==> src/rtl/mmio_responder_pkg.sv <==
// Shared definitions for the MMIO responder: IO page offsets, pin widths, KEY entry layout.
// The timer-related offsets are decoded only when MMIO_TIMER_EN is defined.
package mmio_responder_pkg;

  localparam int SW_W        = 24;
  localparam int BTN_W       = 5;
  localparam int IN_W        = SW_W + BTN_W;

  localparam int KEY_IDX_W     = 3;
  localparam int KEY_VLD_BIT   = 31;
  localparam int KSTAT_CNT_W   = 5;
  localparam int KSTAT_OVF_BIT = 8;

  localparam logic [9:0] ADDR_LED        = 10'h000;
  localparam logic [9:0] ADDR_SEG        = 10'h010;
  localparam logic [9:0] ADDR_SW         = 10'h020;
  localparam logic [9:0] ADDR_KEY        = 10'h030;
  localparam logic [9:0] ADDR_KEY_STAT   = 10'h034;
  localparam logic [9:0] ADDR_TIMER      = 10'h040;
  localparam logic [9:0] ADDR_TIMER_CMP  = 10'h044;
  localparam logic [9:0] ADDR_TIMER_STAT = 10'h048;

  localparam logic [31:0] TIMER_CMP_RST = 32'hFFFF_FFFF;

  typedef logic [KEY_IDX_W-1:0] key_idx_t;

  // Index of the lowest set bit; 0 when the vector is empty.
  function automatic key_idx_t lowest_set(input logic [BTN_W-1:0] v);
    lowest_set = '0;
    for (int i = BTN_W - 1; i >= 0; i--) begin
      if (v[i]) lowest_set = key_idx_t'(i);
    end
  endfunction

endpackage

==> src/rtl/mmio_responder_if.sv <==
// CPU-side IO page bus: load/store strobes, byte offset, store data and combinational load data.
// No handshake; a strobe is acted on in the cycle it is high.
interface mmio_responder_if;
  logic        IORead;
  logic        IOWrite;
  logic [9:0]  addr_low;
  logic [31:0] wdata;
  logic [31:0] rdata;

  modport master (output IORead, output IOWrite, output addr_low, output wdata, input rdata);
  modport slave  (input IORead, input IOWrite, input addr_low, input wdata, output rdata);
endinterface

==> src/rtl/mmio_responder_io_debouncer.sv <==
// Two-flop synchronizer plus prescaled sampling; a bit follows its input once two consecutive
// samples agree. Latency 2 cycles plus 2-3 prescaler periods; no backpressure.
module io_debouncer #(
  parameter int WIDTH           = 29,
  parameter int DEBOUNCE_CYCLES = 20000
) (
  input  logic             clock,
  input  logic             reset,
  input  logic [WIDTH-1:0] raw_in,
  output logic [WIDTH-1:0] deb_out
);

  localparam int PW = (DEBOUNCE_CYCLES > 1) ? $clog2(DEBOUNCE_CYCLES) : 1;

  logic [WIDTH-1:0] sync1_q, sync1_d, sync2_q, sync2_d;
  logic [WIDTH-1:0] sample_q, sample_d, deb_q, deb_d;
  logic [PW-1:0]    presc_q, presc_d;
  logic             tick;
  logic [WIDTH-1:0] agree;

  always_comb begin
    sync1_d  = raw_in;
    sync2_d  = sync1_q;
    tick     = (presc_q == PW'(DEBOUNCE_CYCLES - 1));
    presc_d  = tick ? '0 : presc_q + PW'(1);
    agree    = ~(sync2_q ^ sample_q);
    sample_d = sample_q;
    deb_d    = deb_q;
    if (tick) begin
      sample_d = sync2_q;
      deb_d    = (deb_q & ~agree) | (sync2_q & agree);
    end
  end

  always_ff @(posedge clock or posedge reset) begin
    if (reset) begin
      sync1_q  <= '0;
      sync2_q  <= '0;
      sample_q <= '0;
      deb_q    <= '0;
      presc_q  <= '0;
    end else begin
      sync1_q  <= sync1_d;
      sync2_q  <= sync2_d;
      sample_q <= sample_d;
      deb_q    <= deb_d;
      presc_q  <= presc_d;
    end
  end

  assign deb_out = deb_q;

endmodule

==> src/rtl/mmio_responder.sv <==
// IO page responder: LED/SEG registers, debounced switches, button-event FIFO and (with
// MMIO_TIMER_EN) a compare timer. rdata is combinational; writes/pops take effect next cycle.
module mmio_responder
  import mmio_responder_pkg::*;
#(
  parameter int DEBOUNCE_CYCLES = 20000,
  parameter int KEY_FIFO_DEPTH  = 4
) (
  input  logic             clock,
  input  logic             reset,
  mmio_responder_if.slave  bus,
  input  logic [SW_W-1:0]  switch_in,
  input  logic [BTN_W-1:0] button_in,
  output logic [23:0]      led_out,
  output logic [31:0]      seg_out,
  output logic             timer_irq
);

  localparam int PTR_W = (KEY_FIFO_DEPTH > 1) ? $clog2(KEY_FIFO_DEPTH) : 1;

  logic [IN_W-1:0]  deb;
  logic [SW_W-1:0]  sw_deb;
  logic [BTN_W-1:0] btn_deb;

  io_debouncer #(
    .WIDTH           (IN_W),
    .DEBOUNCE_CYCLES (DEBOUNCE_CYCLES)
  ) u_io_debouncer (
    .clock   (clock),
    .reset   (reset),
    .raw_in  ({button_in, switch_in}),
    .deb_out (deb)
  );

  assign sw_deb  = deb[SW_W-1:0];
  assign btn_deb = deb[IN_W-1:SW_W];

  // A simultaneous write wins; the read side (KEY pop) is suppressed.
  logic wr_en, rd_en;
  assign wr_en = bus.IOWrite;
  assign rd_en = bus.IORead & ~bus.IOWrite;

  logic [23:0]            led_q, led_d;
  logic [31:0]            seg_q, seg_d;
  logic [BTN_W-1:0]       btn_prev_q, btn_prev_d, pending_q, pending_d;
  key_idx_t               mem_q [KEY_FIFO_DEPTH];
  key_idx_t               mem_d [KEY_FIFO_DEPTH];
  logic [PTR_W-1:0]       wr_ptr_q, wr_ptr_d, rd_ptr_q, rd_ptr_d;
  logic [KSTAT_CNT_W-1:0] count_q, count_d;
  logic                   ovf_q, ovf_d;

  logic     empty, full, push_req, push, pop, drop;
  key_idx_t push_idx, head;

  always_comb begin
    empty    = (count_q == '0);
    full     = (count_q == KSTAT_CNT_W'(KEY_FIFO_DEPTH));
    head     = mem_q[rd_ptr_q];
    push_req = |pending_q;
    push_idx = lowest_set(pending_q);
    pop      = rd_en && (bus.addr_low == ADDR_KEY) && !empty;
    push     = push_req && (!full || pop);
    drop     = push_req && full && !pop;
  end

  always_comb begin
    led_d = led_q;
    seg_d = seg_q;
    if (wr_en && bus.addr_low == ADDR_LED) led_d = bus.wdata[23:0];
    if (wr_en && bus.addr_low == ADDR_SEG) seg_d = bus.wdata;

    // The serviced pending bit clears whether it was queued or dropped.
    btn_prev_d = btn_deb;
    pending_d  = pending_q;
    if (push_req) pending_d[push_idx] = 1'b0;
    pending_d = pending_d | (btn_deb & ~btn_prev_q);

    mem_d    = mem_q;
    wr_ptr_d = wr_ptr_q;
    rd_ptr_d = rd_ptr_q;
    count_d  = count_q;
    if (push) begin
      mem_d[wr_ptr_q] = push_idx;
      wr_ptr_d        = wr_ptr_q + PTR_W'(1);
    end
    if (pop) rd_ptr_d = rd_ptr_q + PTR_W'(1);
    if (push && !pop) count_d = count_q + KSTAT_CNT_W'(1);
    else if (pop && !push) count_d = count_q - KSTAT_CNT_W'(1);

    ovf_d = (ovf_q && !(wr_en && bus.addr_low == ADDR_KEY_STAT)) || drop;
  end

  always_ff @(posedge clock or posedge reset) begin
    if (reset) begin
      led_q      <= '0;
      seg_q      <= '0;
      btn_prev_q <= '0;
      pending_q  <= '0;
      for (int i = 0; i < KEY_FIFO_DEPTH; i++) mem_q[i] <= '0;
      wr_ptr_q   <= '0;
      rd_ptr_q   <= '0;
      count_q    <= '0;
      ovf_q      <= 1'b0;
    end else begin
      led_q      <= led_d;
      seg_q      <= seg_d;
      btn_prev_q <= btn_prev_d;
      pending_q  <= pending_d;
      mem_q      <= mem_d;
      wr_ptr_q   <= wr_ptr_d;
      rd_ptr_q   <= rd_ptr_d;
      count_q    <= count_d;
      ovf_q      <= ovf_d;
    end
  end

`ifdef MMIO_TIMER_EN
  logic [31:0] timer_q, timer_d, cmp_q, cmp_d;
  logic        flag_q, flag_d;

  always_comb begin
    timer_d = timer_q + 32'd1;
    cmp_d   = cmp_q;
    if (wr_en && bus.addr_low == ADDR_TIMER)     timer_d = bus.wdata;
    if (wr_en && bus.addr_low == ADDR_TIMER_CMP) cmp_d   = bus.wdata;
    // Compare the value the timer takes at this edge, so the flag rises with the matching count.
    flag_d = (timer_d == cmp_q) || (flag_q && !(wr_en && bus.addr_low == ADDR_TIMER_STAT));
  end

  always_ff @(posedge clock or posedge reset) begin
    if (reset) begin
      timer_q <= '0;
      cmp_q   <= TIMER_CMP_RST;
      flag_q  <= 1'b0;
    end else begin
      timer_q <= timer_d;
      cmp_q   <= cmp_d;
      flag_q  <= flag_d;
    end
  end

  assign timer_irq = flag_q;
`else
  assign timer_irq = 1'b0;
`endif

  logic [31:0] rdata_c;

  always_comb begin
    rdata_c = '0;
    case (bus.addr_low)
      ADDR_LED: rdata_c = {8'h00, led_q};
      ADDR_SEG: rdata_c = seg_q;
      ADDR_SW:  rdata_c = {8'h00, sw_deb};
      ADDR_KEY: begin
        if (!empty) begin
          rdata_c[KEY_VLD_BIT]     = 1'b1;
          rdata_c[KEY_IDX_W-1:0]   = head;
        end
      end
      ADDR_KEY_STAT: begin
        rdata_c[KSTAT_CNT_W-1:0] = count_q;
        rdata_c[KSTAT_OVF_BIT]   = ovf_q;
      end
`ifdef MMIO_TIMER_EN
      ADDR_TIMER:      rdata_c = timer_q;
      ADDR_TIMER_CMP:  rdata_c = cmp_q;
      ADDR_TIMER_STAT: rdata_c = {31'd0, flag_q};
`endif
      default: rdata_c = '0;
    endcase
  end

  assign bus.rdata = rdata_c;
  assign led_out   = led_q;
  assign seg_out   = seg_q;

endmodule

==> src/flat_wrapper.sv <==
// flat-port wrapper written by rule: the top's interface ports become plain ports
module mmio_responder_flat import mmio_responder_pkg::*;
#(
  parameter int DEBOUNCE_CYCLES = 20000,
  parameter int KEY_FIFO_DEPTH  = 4
)
  (clock, reset, switch_in, button_in, led_out, seg_out, timer_irq, bus_IORead, bus_IOWrite, bus_addr_low, bus_wdata, bus_rdata);
  mmio_responder_if bus_i ();
  input  logic clock;
  input  logic reset;
  input  logic [SW_W-1:0] switch_in;
  input  logic [BTN_W-1:0] button_in;
  output logic [23:0] led_out;
  output logic [31:0] seg_out;
  output logic timer_irq;
  input wire logic [$bits(bus_i.IORead)-1:0] bus_IORead;
  input wire logic [$bits(bus_i.IOWrite)-1:0] bus_IOWrite;
  input wire logic [$bits(bus_i.addr_low)-1:0] bus_addr_low;
  input wire logic [$bits(bus_i.wdata)-1:0] bus_wdata;
  output wire logic [$bits(bus_i.rdata)-1:0] bus_rdata;
  assign bus_i.IORead = bus_IORead;
  assign bus_i.IOWrite = bus_IOWrite;
  assign bus_i.addr_low = bus_addr_low;
  assign bus_i.wdata = bus_wdata;
  assign bus_rdata = bus_i.rdata;
  mmio_responder #(.DEBOUNCE_CYCLES(DEBOUNCE_CYCLES), .KEY_FIFO_DEPTH(KEY_FIFO_DEPTH)) u_core (.clock(clock), .reset(reset), .bus(bus_i), .switch_in(switch_in), .button_in(button_in), .led_out(led_out), .seg_out(seg_out), .timer_irq(timer_irq));
endmodule
==> config.mk <==
export PLATFORM = ihp-sg13g2
export DESIGN_NAME = mmio_responder_flat
export DESIGN_NICKNAME = d
export VERILOG_FILES = /design/src/rtl/mmio_responder_pkg.sv /design/src/rtl/mmio_responder_if.sv /design/src/rtl/mmio_responder_io_debouncer.sv /design/src/rtl/mmio_responder.sv /design/src/flat_wrapper.sv
export SDC_FILE = /design/constraint.sdc
export NUM_CORES = 1
export LEC_CHECK = 0
export BUFFER_PORTS_ARGS = -buffer_cell sg13g2_buf_2
export CORE_MARGIN = 25
export CORE_UTILIZATION = 40
export CTS_BUF_LIST = sg13g2_buf_4 sg13g2_buf_8
export DETAILED_ROUTE_END_ITERATION = 12
export GPL_TIMING_DRIVEN = 0
export HOLD_SLACK_MARGIN = 0.15
export SYNTH_ARGS = -nofsm -noshare
export SYNTH_HDL_FRONTEND = slang
export SYNTH_SLANG_ARGS = --single-unit
==> constraint.sdc <==
create_clock -name clock -period 4.3 [get_ports clock]
set_clock_uncertainty 0.05 [all_clocks]
set_input_delay 0.43 -clock clock [delete_from_list [all_inputs] [get_ports clock]]
set_output_delay 0.43 -clock clock [all_outputs]
set_load 0.01 [all_outputs]
==> results of run 1 <==
-- per-stage QoR --
step | hold slack [ns] | setup WS [ns] | std cells | cell area [µm²]
6_report | 0.144 | 1.83 | 1002 | 19000
2_1_floorplan | 0.134 | 1.73 | 716 | 15900
3_3_place_gp | 0.135 | 0.907 | 878 | 17400
3_5_place_dp | 0.134 | 1.80 | 942 | 17800
5_1_grt | 0.153 | 1.67 | 1002 | 19000
4_1_cts | 0.150 | 1.79 | 1002 | 19000
-- worst max path at each step --
| stage | start | endpoint | slack, ns |
|---|---|---|---|
| 2_1_floorplan | reset | u_core.btn_prev_q[0]$_DFF_PP0_ | 1.73 |
| 3_3_place_gp | reset | u_core.led_out[1]$_DFFE_PP0P_ | 0.91 |
| 3_5_place_dp | bus_addr_low[3] | bus_rdata[21] | 1.80 |
| 4_1_cts | bus_addr_low[3] | bus_rdata[21] | 1.79 |
| 5_1_grt | bus_addr_low[3] | bus_rdata[21] | 1.67 |
| 6_report | bus_addr_low[3] | bus_rdata[21] | 1.83 |
-- registers in the layout, summed over array words and instances (netlist names) --
name	cells
u_core.u_io_debouncer.sync1_q	29
u_core.pending_q	5
u_core.u_io_debouncer.deb_out	29
u_core.ovf_q	1
u_core.btn_prev_q	5
u_core.u_io_debouncer.presc_q	15
u_core.seg_out	32
u_core.count_q	5
u_core.led_out	24
u_core.rd_ptr_q	2
u_core.wr_ptr_q	2
u_core.u_io_debouncer.sync2_q	29
u_core.u_io_debouncer.sample_q	29
u_core.mem_q	12
-- final cells by class --
cell class              count  area [µm²]  area share, %
flip-flops and latches    219       10700           56.3
multi-input cells         413        4580           24.0
repair buffers            251        2340           12.3
clock buffers              33         778           4.09
plain buffers              37         339           1.78
inverters                  46         252           1.32
clock inverters             2        16.3         0.0858
tie cells                   1        7.26         0.0381
-- kinds of logic after synthesis --
logic type,after synthesis,synth area share [%]
multiplexers,72,8.59
flip-flops,219,67.5
AO/OA/AOI/OAI,159,9.54
XOR/XNOR,22,2.01
other,1,0.0456
buffers and inverters,83,3.71
AND/OR/NAND/NOR,160,8.63
-- metal layers --
layer	routed length [µm]	vias up	track usage (%)
Metal4	269	0	0
Metal5	0	-	0
Metal1	-	3216	-
Metal2	17000	2790	16.0
Metal3	15400	49	11.3
-- cell usage after synthesis, drive strengths merged, types with 9 or more instances --
cell / count / area [µm²]
dfrbpq: 219 / 10700
o21ai: 91 / 826
nand2: 86 / 624
mux2: 69 / 1250
inv: 46 / 250
buf: 37 / 339
a21oi: 34 / 319
a22oi: 32 / 347
xnor2: 17 / 247
and2: 14 / 127
nor2: 12 / 90.7
nand3: 11 / 99.8
nor3: 9 / 111
nor4: 9 / 120
-- critical path: stages --
cell,delay (ns)
buf_2,0.06
or4_1,0.26
or2_1,0.13
buf_2,0.12
nor3_2,0.24
buf_1,0.21
buf_1,0.27
nand2_1,0.11
nand2_1,0.07
buf_2,0.10
-- power by group --
| group | internal [mW] | switching (mW) |
|---|---|---|
| registers | 2.76 | 0.0126 |
| logic | 0.0426 | 0.0447 |
| clock network | 0.568 | 0.483 |
==> summary.txt, run 1 <==
Logic synthesis
  – Mapped Avg Cell Area: roughly 22 µm²
  – Ys flop type: dfrbpq_1
  – Sequential fraction of the synthesis area: 67.5%
  – Synthesis Warnings: 1
  – Syn_nets: 791
  – Yosys reg bits: approximately 220
  – Post-Syn Instances: between 700 and 800
  – Synth Cell Area: ~16,000 µm²
  – Yosys cell types: 32

Placement
  – Hpwl dp: approximately 25 mm
  – Routability cong.: 0.586
  – Input/output buffers: approximately 160

Clocking
  – Cts bufs inserted: 33
  – Post-CTS sizing: 0
  – Root buffer cell: buf_8
  – CTS tree: done
  – # H-tree levels: 2
  – Worst skew pair latency: about 0.27 ns
  – Clk sinks: around 220
  – Post-CTS Hold Buffers: 25
  – Clock tree buffer depth: 3
  – Clock transition at the registers of the reported paths: 0.03 ns
  – Setup repair bufs after CTS: 0

GRT
  – Vias in the first global route: roughly 6,300
  – Gr usage total: under 10%
  – Initial antenna violation count: 0
  – Total grt overflow: 0
  – First-pass GRT wire length: 47.3 mm
  – Largest net degree at the start of global routing: 9

Power
  – Power, Total: just under 4 mW
  – P_leak: 1370 nW
  – Max VDD drop: about 7 mV
  – Pwr dens: approximately 210 nW/µm²

Detailed routing
  – Drt initial violations: 238
  – DRC viols: 0
  – Post-DR wirelength/cell: ~33 µm
  – Via count: between 6,000 and 7,000
  – Detailed-route wire length: roughly 33 mm
  – Antenna viol nets, final: 0
  – Drt pass-1 iters: 4
  – Vias per inst: about 6

Final layout
  – Fillers: about 2,200
  – Most common cell after layout, fill and taps aside: dfrbpq_1
  – Antenna diodes: 0
  – Final core occ: approximately 49%
  – Synth-to-layout area growth: 19.7%
  – Most frequent cells in the layout: dfrbpq_1 (219), buf_2 (175), o21ai_1 (91)
  – Share of post-route cells with drive strength above 1: around 22%
  – Final nets: roughly 1,100

Hold path
  – Hold path start: u_core.u_io_debouncer.sync1_q[6]$_DFF_PP0_
  – Hold depth: 0
  – Worst min path class: flip-flop to flip-flop
  – Worst Hold End: u_core.u_io_debouncer.sync2_q[6]$_DFF_PP0_

Critical path
  – RR Startpoint: u_core.u_io_debouncer.presc_q[0]$_DFF_PP0_
  – Crit end category: primary output
  – Worst setup SP type: input port
  – R2R setup slack: roughly 2.5 ns
  – CP Max Fanout: 8
  – Worst Path Arrival: 1.99 ns
  – Critical Path RT: approximately 3.8 ns
  – Reg2Reg Depth: 10
  – Reg-to-reg endpoint: u_core.u_io_debouncer.deb_out[0]$_DFFE_PP0P_
  – Worst Path Class, Setup: input port to primary output

Floorplan
  – Die Ht: approximately 250 µm
  – Die area: 62,200 µm²
  – Die width: 249 µm
  – I/O pins: ~160
  – Starting Density: between 40% and 50%
  – Core Area: between 30,000 and 40,000 µm²
  – Num rows: between 50 and 60
  – N_taps: 0

STA
  – Endpoints failing setup: 0
  – Crit path time final: 2.47 ns
  – Fin Setup TNS: 0 ns
  – Slew Viols, Final: 0
  – Worst slew pin tran: between 0.4 and 0.5 ns
  – Fin. Hold Viols: 0
  – FMAX: 404 MHz
  – Max-fanout violation count: 0
  – Rel. slew slack: approximately four fifths
  – Final Cycle Share: 57.5%
  – RSZ-0062 raised after global routing: false

Run
  – Max Cap Viol: 0

Run status
  – Status: complete, no violations
No activity file was read; power rests on OpenSTA's default activity.
==> run 2, diff against run 1 <==
Clock period 4.3 ns to 2.2 ns, I/O delays scaled along.
==> run 2 against run 1 <==
  * Cell area up 5.5%
  * Clock-buffer cell count stayed put
  * Critical path type unchanged
  * Largest power group unchanged
  * Largest cell class unchanged
  * Non-clock buffer count increased by 64
==> summary.txt, run 2 (same netlist as run 1, synthesis figures left out) <==
Run status
  – Status: complete, no violations

Floorplan
  – Die area: 62,200 µm² (unchanged)
  – Core Area: 39,100 µm² (unchanged)
  – N_taps: 0 (unchanged)
  – I/O pins: 164 (unchanged)
  – Num rows: 52 (unchanged)
  – Die Ht: 249 µm (unchanged)
  – Die width: 249 µm (unchanged)
  – Starting Density: 40.7% (unchanged)

Critical path
  – CP top delay family: buffers and inverters
  – Worst Path Arrival: 1.76 ns (-0.23 ns)
  – Worst path bufs/invs: 5 (unchanged)
  – Crit end category: primary output
  – Worst setup SP type: input port
  – Slowest cell delay on critical path: 0.26 ns (about the same)
  – Worst Path Class, Setup: input port to primary output
  – Critical Path RT: 1.93 ns (-1.89 ns)
  – CP Max Fanout: 8 (unchanged)
  – Critical Path, Cell by Cell: buf_2 > or4_1 > or2_1 > buf_2 > nor3_2 > buf_1 > buf_1 > a22oi_1 > nand2_1 > buf_2
  – CP max-delay cell: or4_1
  – Most used cell along the critical path: buf_2

Detailed routing
  – Antenna viol nets, final: 0 (unchanged)
  – DR WL Metal4: 405 µm (+51%)
  – Vias per inst: 5.96 (-1.3%)
  – Metal3 wire length: 15.9 mm (+3.2%)
  – DRC viols: 0 (unchanged)
  – WL Metal2: 17.8 mm (+4.7%)
  – Via count: 6,350 (+4.9%)
  – Post-DR wirelength/cell: 32.0 µm (-1.8%)
  – Drt pass-1 iters: 4 (unchanged)
  – Detailed-route wire length: 34.1 mm (+4.4%)
  – Drt initial violations: 258 (+8.4%)

STA
  – Crit path time final: a little over 2 ns
  – Fin. Hold Viols: 0 (unchanged)
  – Worst setup margin: 0.174 ns (-1.65 ns)
  – RSZ-0062 raised after global routing: false
  – Rel. slew slack: 82.7% (+0.77 points)
  – Max-fanout violation count: 0 (unchanged)
  – Fin Setup TNS: 0 ns (unchanged)
  – Worst slew pin tran: 0.433 ns (-0.0194 ns)
  – Final Cycle Share: between 90% and 100%
  – Slew Viols, Final: 0 (unchanged)
  – Hold Slack: 0.151 ns (+0.00673 ns)
  – Endpoints failing setup: 0 (unchanged)
  – FMAX: 494 MHz

GRT
  – Largest net degree at the start of global routing: 9 (unchanged)
  – Total grt overflow: 0 (unchanged)
  – Vias in the first global route: 6,712 (+6.5%)
  – Gr usage total: 7.09% (+0.39 points)
  – Initial antenna violation count: 0 (unchanged)
  – First-pass GRT wire length: 50.6 mm (+7.2%)

Final layout
  – Share of post-route cells with drive strength above 1: 21.0% (-1.2 points)
  – Most frequent cells in the layout: dfrbpq_1 (219), buf_2 (176), o21ai_1 (91)
  – Antenna diodes: 0 (unchanged)
  – Final nets: 1,141 (+5.9%)
  – Synth-to-layout area growth: 26.3%
  – Fillers: 2,082 (-4.6%)
  – Most common cell after layout, fill and taps aside: dfrbpq_1
  – Largest register FFs: 32 (unchanged)

Power
  – Pwr dens: 385 nW/µm² (+87%)
  – NetSw: 1.07 mW (+98%)
  – Clock power share: 26.6% (-0.3 points)
  – Int Pwr: 6.66 mW (+97%)
  – Reg power frac: 70.2% (-0.7 points)
  – Sw Share: 13.9% (+0.064 points)
  – P_leak: 1330 nW (-2.7%)
  – Max VDD drop: 7.65 mV (+12%)
  – Power, Total: 7.73 mW (+97%)
  – Logic pwr share: 3.2% (+1.0 points)

Hold path
  – Worst min path class: flip-flop to flip-flop

Clocking
  – Root buffer cell: buf_8
  – Clock tree buffer depth: 3 (unchanged)
  – Worst skew pair latency: 0.27 ns (about the same)
  – CTS tree: done
  – Cts bufs inserted: 33 (unchanged)
  – Setup repair bufs after CTS: 0 (unchanged)
  – Clock transition at the registers of the reported paths: 0.03 ns (about the same)
  – # H-tree levels: 2 (unchanged)
  – Clk sinks: 219 (unchanged)

Placement
  – Input/output buffers: 162 (unchanged)
  – Routability cong.: 0.585 (about the same)
  – DP Worst Slack: 0.109 ns (-1.69 ns)
  – Hpwl dp: 26.1 mm (+2.6%)

Run
  – Max Cap Viol: 0 (unchanged)
run 2: what timing repair did:
action | 4_1_cts | 5_1_grt
hold buffers | 89 | 0
hold endpoints to repair | 113 | 0
resized for setup | 0 | 1
endpoints found under the setup margin | 0 | 1
run 2: area by class of cell:
type	instances	area [µm²]	area share [%]
Sequential cell	219	10700	53.4
Multi-Input combinational cell	413	4580	22.8
Timing Repair Buffer	315	3390	16.9
Clock buffer	33	778	3.88
Buffer	37	339	1.69
Inverter	46	256	1.27
Clock inverter	1	10.9	0.0542
Tie cell	1	7.26	0.0361
run 2: routing by layer:
layer | up-vias | part of all wire (%) | track usage, %
Metal4 | 0 | 1.2 | 0
Metal5 | - | 0 | 0
Metal3 | 58 | 47 | 11.8
Metal1 | 3355 | - | -
Metal2 | 2937 | 52 | 17.1
run 2: metrics by stage:
stage | area, µm² | cells | util, %
final | 20100 | 1065 | 51.4
after global routing | 20100 | 1065 | 51.4
after detailed placement | 17800 | 942 | 45.7
after global placement | 17400 | 878 | 44.5
after CTS | 20100 | 1065 | 51.4
after floorplan | 15900 | 716 | -
run 2: path summary, 6_finish.rpt:
kind / slack, ns / from / endpoint / cells after the start
min: 0.15 / u_core.u_io_debouncer.sync1_q[13]$_DFF_PP0_ / u_core.u_io_debouncer.sync2_q[13]$_DFF_PP0_ / 0
max: 0.17 / bus_addr_low[3] / bus_rdata[5] / 10
max in group asynchronous: 1.06 / reset / u_core.u_io_debouncer.sample_q[13]$_DFFE_PP0P_ / 6
max reg2reg: 0.36 / u_core.u_io_debouncer.presc_q[0]$_DFF_PP0_ / u_core.u_io_debouncer.deb_out[1]$_DFFE_PP0P_ / 10
min in group asynchronous: 0.32 / reset / u_core.seg_out[1]$_DFFE_PP0P_ / 3
min reg2reg: 0.15 / u_core.u_io_debouncer.sync1_q[13]$_DFF_PP0_ / u_core.u_io_debouncer.sync2_q[13]$_DFF_PP0_ / 0
run 2: power groups by stage:
stage | clock network, mW | registers (mW) | logic [mW]
2_1_floorplan | 0 | 5.48 | 0.0495
3_3_place_gp | 0 | 5.49 | 0.128
3_5_place_dp | 0 | 5.48 | 0.149
4_1_cts | 2.08 | 5.43 | 0.246
5_1_grt | 2.21 | 5.43 | 0.265
6_report | 2.06 | 5.43 | 0.245
==> run 3, diff against run 2 <==
Settings changed: ABC_AREA set to 1.
==> run 3 against run 2 <==
  * Die area up 1.2%
  * Utilization rose by 0.20 points
  * Synthesized cell count is 15% higher
  * Sequential share of layout area decreased by 0.59 points
  * Critical path depth increased by 3
  * Worst hold slack hardly changed
  * Register-to-register slack gained 0.19 ns
  * Power about the same
  * Fmax is 0.78% higher
  * Via count rose by 10%
  * Largest cell class unchanged
  * Wire length is 7.1% higher
==> summary.txt, run 3 <==
Run status
  – Status: complete, no violations

STA
  – Fin. Hold Viols: 0 (unchanged)
  – FMAX: 497 MHz (+0.78%)
  – Slew Viols, Final: 0 (unchanged)
  – Final Cycle Share: 91.4% (-0.71 points)
  – Worst slew pin tran: 0.318 ns (-0.115 ns)
  – Fin Setup TNS: 0 ns (unchanged)
  – RSZ-0062 raised after global routing: false
  – Max-fanout violation count: 0 (unchanged)
  – Endpoints failing setup: 0 (unchanged)
  – Crit path time final: 2.01 ns (-0.0157 ns)
  – Rel. slew slack: 87.3% (+4.6 points)

Final layout
  – Largest register FFs: 32 (unchanged)
  – Most common cell after layout, fill and taps aside: dfrbpq_1
  – Share of post-route cells with drive strength above 1: 22.0% (+0.95 points)
  – Antenna diodes: 0 (unchanged)
  – Finished Cell Area: 20,300 µm² (+1.1%)
  – Fillers: 2,160 (+3.7%)
  – Synth-to-layout area growth: 25.9%
  – Final nets: 1,245 (+9.1%)
  – Most frequent cells in the layout: dfrbpq_1 (219), buf_2 (183), o21ai_1 (147)

GRT
  – Vias in the first global route: 7,123 (+6.1%)
  – Gr usage total: 7.52% (+0.43 points)
  – Largest net degree at the start of global routing: 9 (unchanged)
  – Total grt overflow: 0 (unchanged)
  – Initial antenna violation count: 0 (unchanged)
  – First-pass GRT wire length: 53.3 mm (+5.2%)

Detailed routing
  – Vias per inst: 5.98 (+0.21%)
  – Drt initial violations: 347 (+34%)
  – Detailed-route wire length: 36.5 mm (+7.1%)
  – DRC viols: 0 (unchanged)
  – Antenna viol nets, final: 0 (unchanged)
  – Drt pass-1 iters: 4 (unchanged)
  – Post-DR wirelength/cell: 31.2 µm (-2.4%)
  – Via count: 6,985 (+10%)

Hold path
  – Worst min path class: flip-flop to flip-flop

Clocking
  – CTS tree: done
  – Root buffer cell: buf_8
  – # H-tree levels: 2 (unchanged)
  – Worst skew pair latency: 0.27 ns (about the same)
  – Clock transition at the registers of the reported paths: 0.03 ns (about the same)
  – Clock tree buffer depth: 3 (unchanged)
  – Clk sinks: 219 (unchanged)
  – Cts bufs inserted: 33 (unchanged)

Logic synthesis
  – Synthesis Warnings: 1 (unchanged)
  – Synth area leader: dfrbpq_1
  – Post-synth top area share: 66.5% (-0.97 points)
  – Largest cells by area after synthesis: dfrbpq_1 (67%), o21ai_1 (8.3%), nand2_1 (4.8%), mux2_1 (3.4%), inv_1 (3.1%)
  – Synth Cell Area: 16,100 µm² (+1.5%)
  – Yosys reg bits: 219 (unchanged)
  – Yosys cell types: 32 (unchanged)
  – Post-Syn Instances: 820 (+15%)
  – Mapped Avg Cell Area: 19.7 µm² (-11%)
  – Syn_nets: 895 (+13%)
  – Sequential fraction of the synthesis area: 66.5% (-0.97 points)
  – Most common cell in the netlist: dfrbpq_1
  – Ys flop type: dfrbpq_1
  – Commonest cells post-synth: dfrbpq_1 (219), o21ai_1 (147), nand2_1 (107), inv_1 (92)

Floorplan
  – Die area: 62,900 µm² (+1.2%)
  – Die width: 251 µm (+0.58%)
  – N_taps: 0 (unchanged)
  – Die Ht: 251 µm (+0.58%)
  – Starting Density: 41.0% (+0.30 points)
  – Num rows: 52 (unchanged)
  – I/O pins: 164 (unchanged)
  – Core Area: 39,300 µm² (+0.72%)

Placement
  – Routability cong.: 0.597 (+2.0%)
  – Input/output buffers: 162 (unchanged)
  – Hpwl dp: 28.2 mm (+8.2%)
  – Placed inst area: 18,100 µm² (+1.3%)

Power
  – Sw Share: 13.9% (about the same)
  – Max VDD drop: 6.18 mV (-19%)
  – Clock power share: 26.5% (about the same)
  – Reg power frac: 70.2% (about the same)
  – Logic pwr share: 3.3% (about the same)
  – Int Pwr: 6.65 mW (about the same)
  – P_leak: 1330 nW (-0.56%)
  – NetSw: 1.07 mW (about the same)
  – Pwr dens: 380 nW/µm² (-1.1%)

Critical path
  – CP Max Fanout: 8 (unchanged)
  – Crit end category: primary output
  – Worst setup SP type: input port
  – Worst Path Class, Setup: input port to primary output
  – Worst Path Arrival: 1.74 ns (-0.02 ns)
  – Critical Path RT: 1.93 ns (about the same)

Run
  – Max Cap Viol: 0 (unchanged)
[run 3: cell count changes after synthesis, sizes merged, moves of 6 or more]
cell    change
a22oi      -11
and2       -13
buf         -7
inv        +49
mux2       -39
nand2      +33
nand2b     +16
nand3       +6
nor2       +24
nor2b      +12
nor3        +6
nor4        -8
o21ai      +56
xnor2       -7
[run 3: repair_timing]
action	4_1_cts	5_1_grt
endpoints found under the hold margin	111	0
resized for setup	3	3
pin swaps	0	0
setup buffers	0	3
hold buffers	87	0
endpoints found under the setup margin	10	12
[run 3: per-layer routing]
layer   vias to the layer above  track usage [%]  wire length [µm]
Metal1                     3588                -                 -
Metal2                     3264             18.6             19300
Metal3                      133             12.1             16400
Metal4                        0            0.118               781
Metal5                        -                0                 0
[run 3: worst paths after layout]
path / from / end / slack [ns] / cells past startpoint
worst max-delay path: bus_addr_low[9] / bus_rdata[3] / 0.19 / 13
worst min-delay path: u_core.u_io_debouncer.sync1_q[23]$_DFF_PP0_ / u_core.u_io_debouncer.sync2_q[23]$_DFF_PP0_ / 0.15 / 0
min in group asynchronous: reset / u_core.seg_out[1]$_DFFE_PP0P_ / 0.36 / 3
worst max register to register: u_core.u_io_debouncer.presc_q[0]$_DFF_PP0_ / u_core.u_io_debouncer.deb_out[20]$_DFFE_PP0P_ / 0.55 / 12
max in group asynchronous: reset / u_core.u_io_debouncer.sync2_q[15]$_DFF_PP0_ / 0.98 / 6
worst min register to register: u_core.u_io_debouncer.sync1_q[23]$_DFF_PP0_ / u_core.u_io_debouncer.sync2_q[23]$_DFF_PP0_ / 0.15 / 0
[run 3: cell families after synthesis]
group                     Yosys count  share of synthesized area (%)
buffers and inverters             125                           5.02
and+or+nand+nor                   225                           11.8
xor gates and xnor gates           14                           1.26
AOI/OAI and AO/OA                 206                           12.0
other                               1                         0.0450
DFF                               219                           66.5
muxes                              30                           3.37
[run 3: power groups by stage]
| stage | clock network (mW) | logic (mW) | registers (mW) |
|---|---|---|---|
| after floorplan | 0 | 0.0615 | 5.48 |
| after global placement | 0 | 0.139 | 5.49 |
| after detailed placement | 0 | 0.160 | 5.47 |
| after CTS | 2.08 | 0.255 | 5.42 |
| after global routing | 2.21 | 0.275 | 5.42 |
| final | 2.05 | 0.253 | 5.42 |
[run 3: stage by stage]
| stage | instances | setup slack, ns | utilization [%] | hold slack [ns] | total power [mW] |
|---|---|---|---|---|---|
| 2_1_floorplan | 820 | 0.760 | - | 0.134 | 5.54 |
| 3_3_place_gp | 982 | 0.219 | 44.8 | 0.135 | 5.63 |
| 3_5_place_dp | 1045 | -0.157 | 45.9 | 0.134 | 5.63 |
| 4_1_cts | 1166 | 0.00860 | 51.5 | 0.154 | 7.75 |
| 5_1_grt | 1169 | 0.0399 | 51.6 | 0.161 | 7.91 |
| 6_report | 1169 | 0.189 | 51.6 | 0.151 | 7.73 |
[run 3: final cells by class]
cell class	count	area, µm²	share of cell area, %
Buffer	30	287	1.41
Timing Repair Buffer	315	3380	16.6
Clock inverter	1	10.9	0.0536
Inverter	95	533	2.63
Sequential cell	219	10700	52.8
Tie cell	1	7.26	0.0357
Multi-Input combinational cell	475	4590	22.6
Clock buffer	33	778	3.83
[run 3: critical path, cell delays in order]
cell,delay (ns)
buf_2,0.06
nor3_1,0.10
nand3_1,0.15
nor2_1,0.14
nand2_1,0.07
buf_2,0.09
buf_1,0.23
inv_4,0.12
buf_2,0.12
buf_2,0.15
nand2_1,0.14
nand3_1,0.07
buf_2,0.09
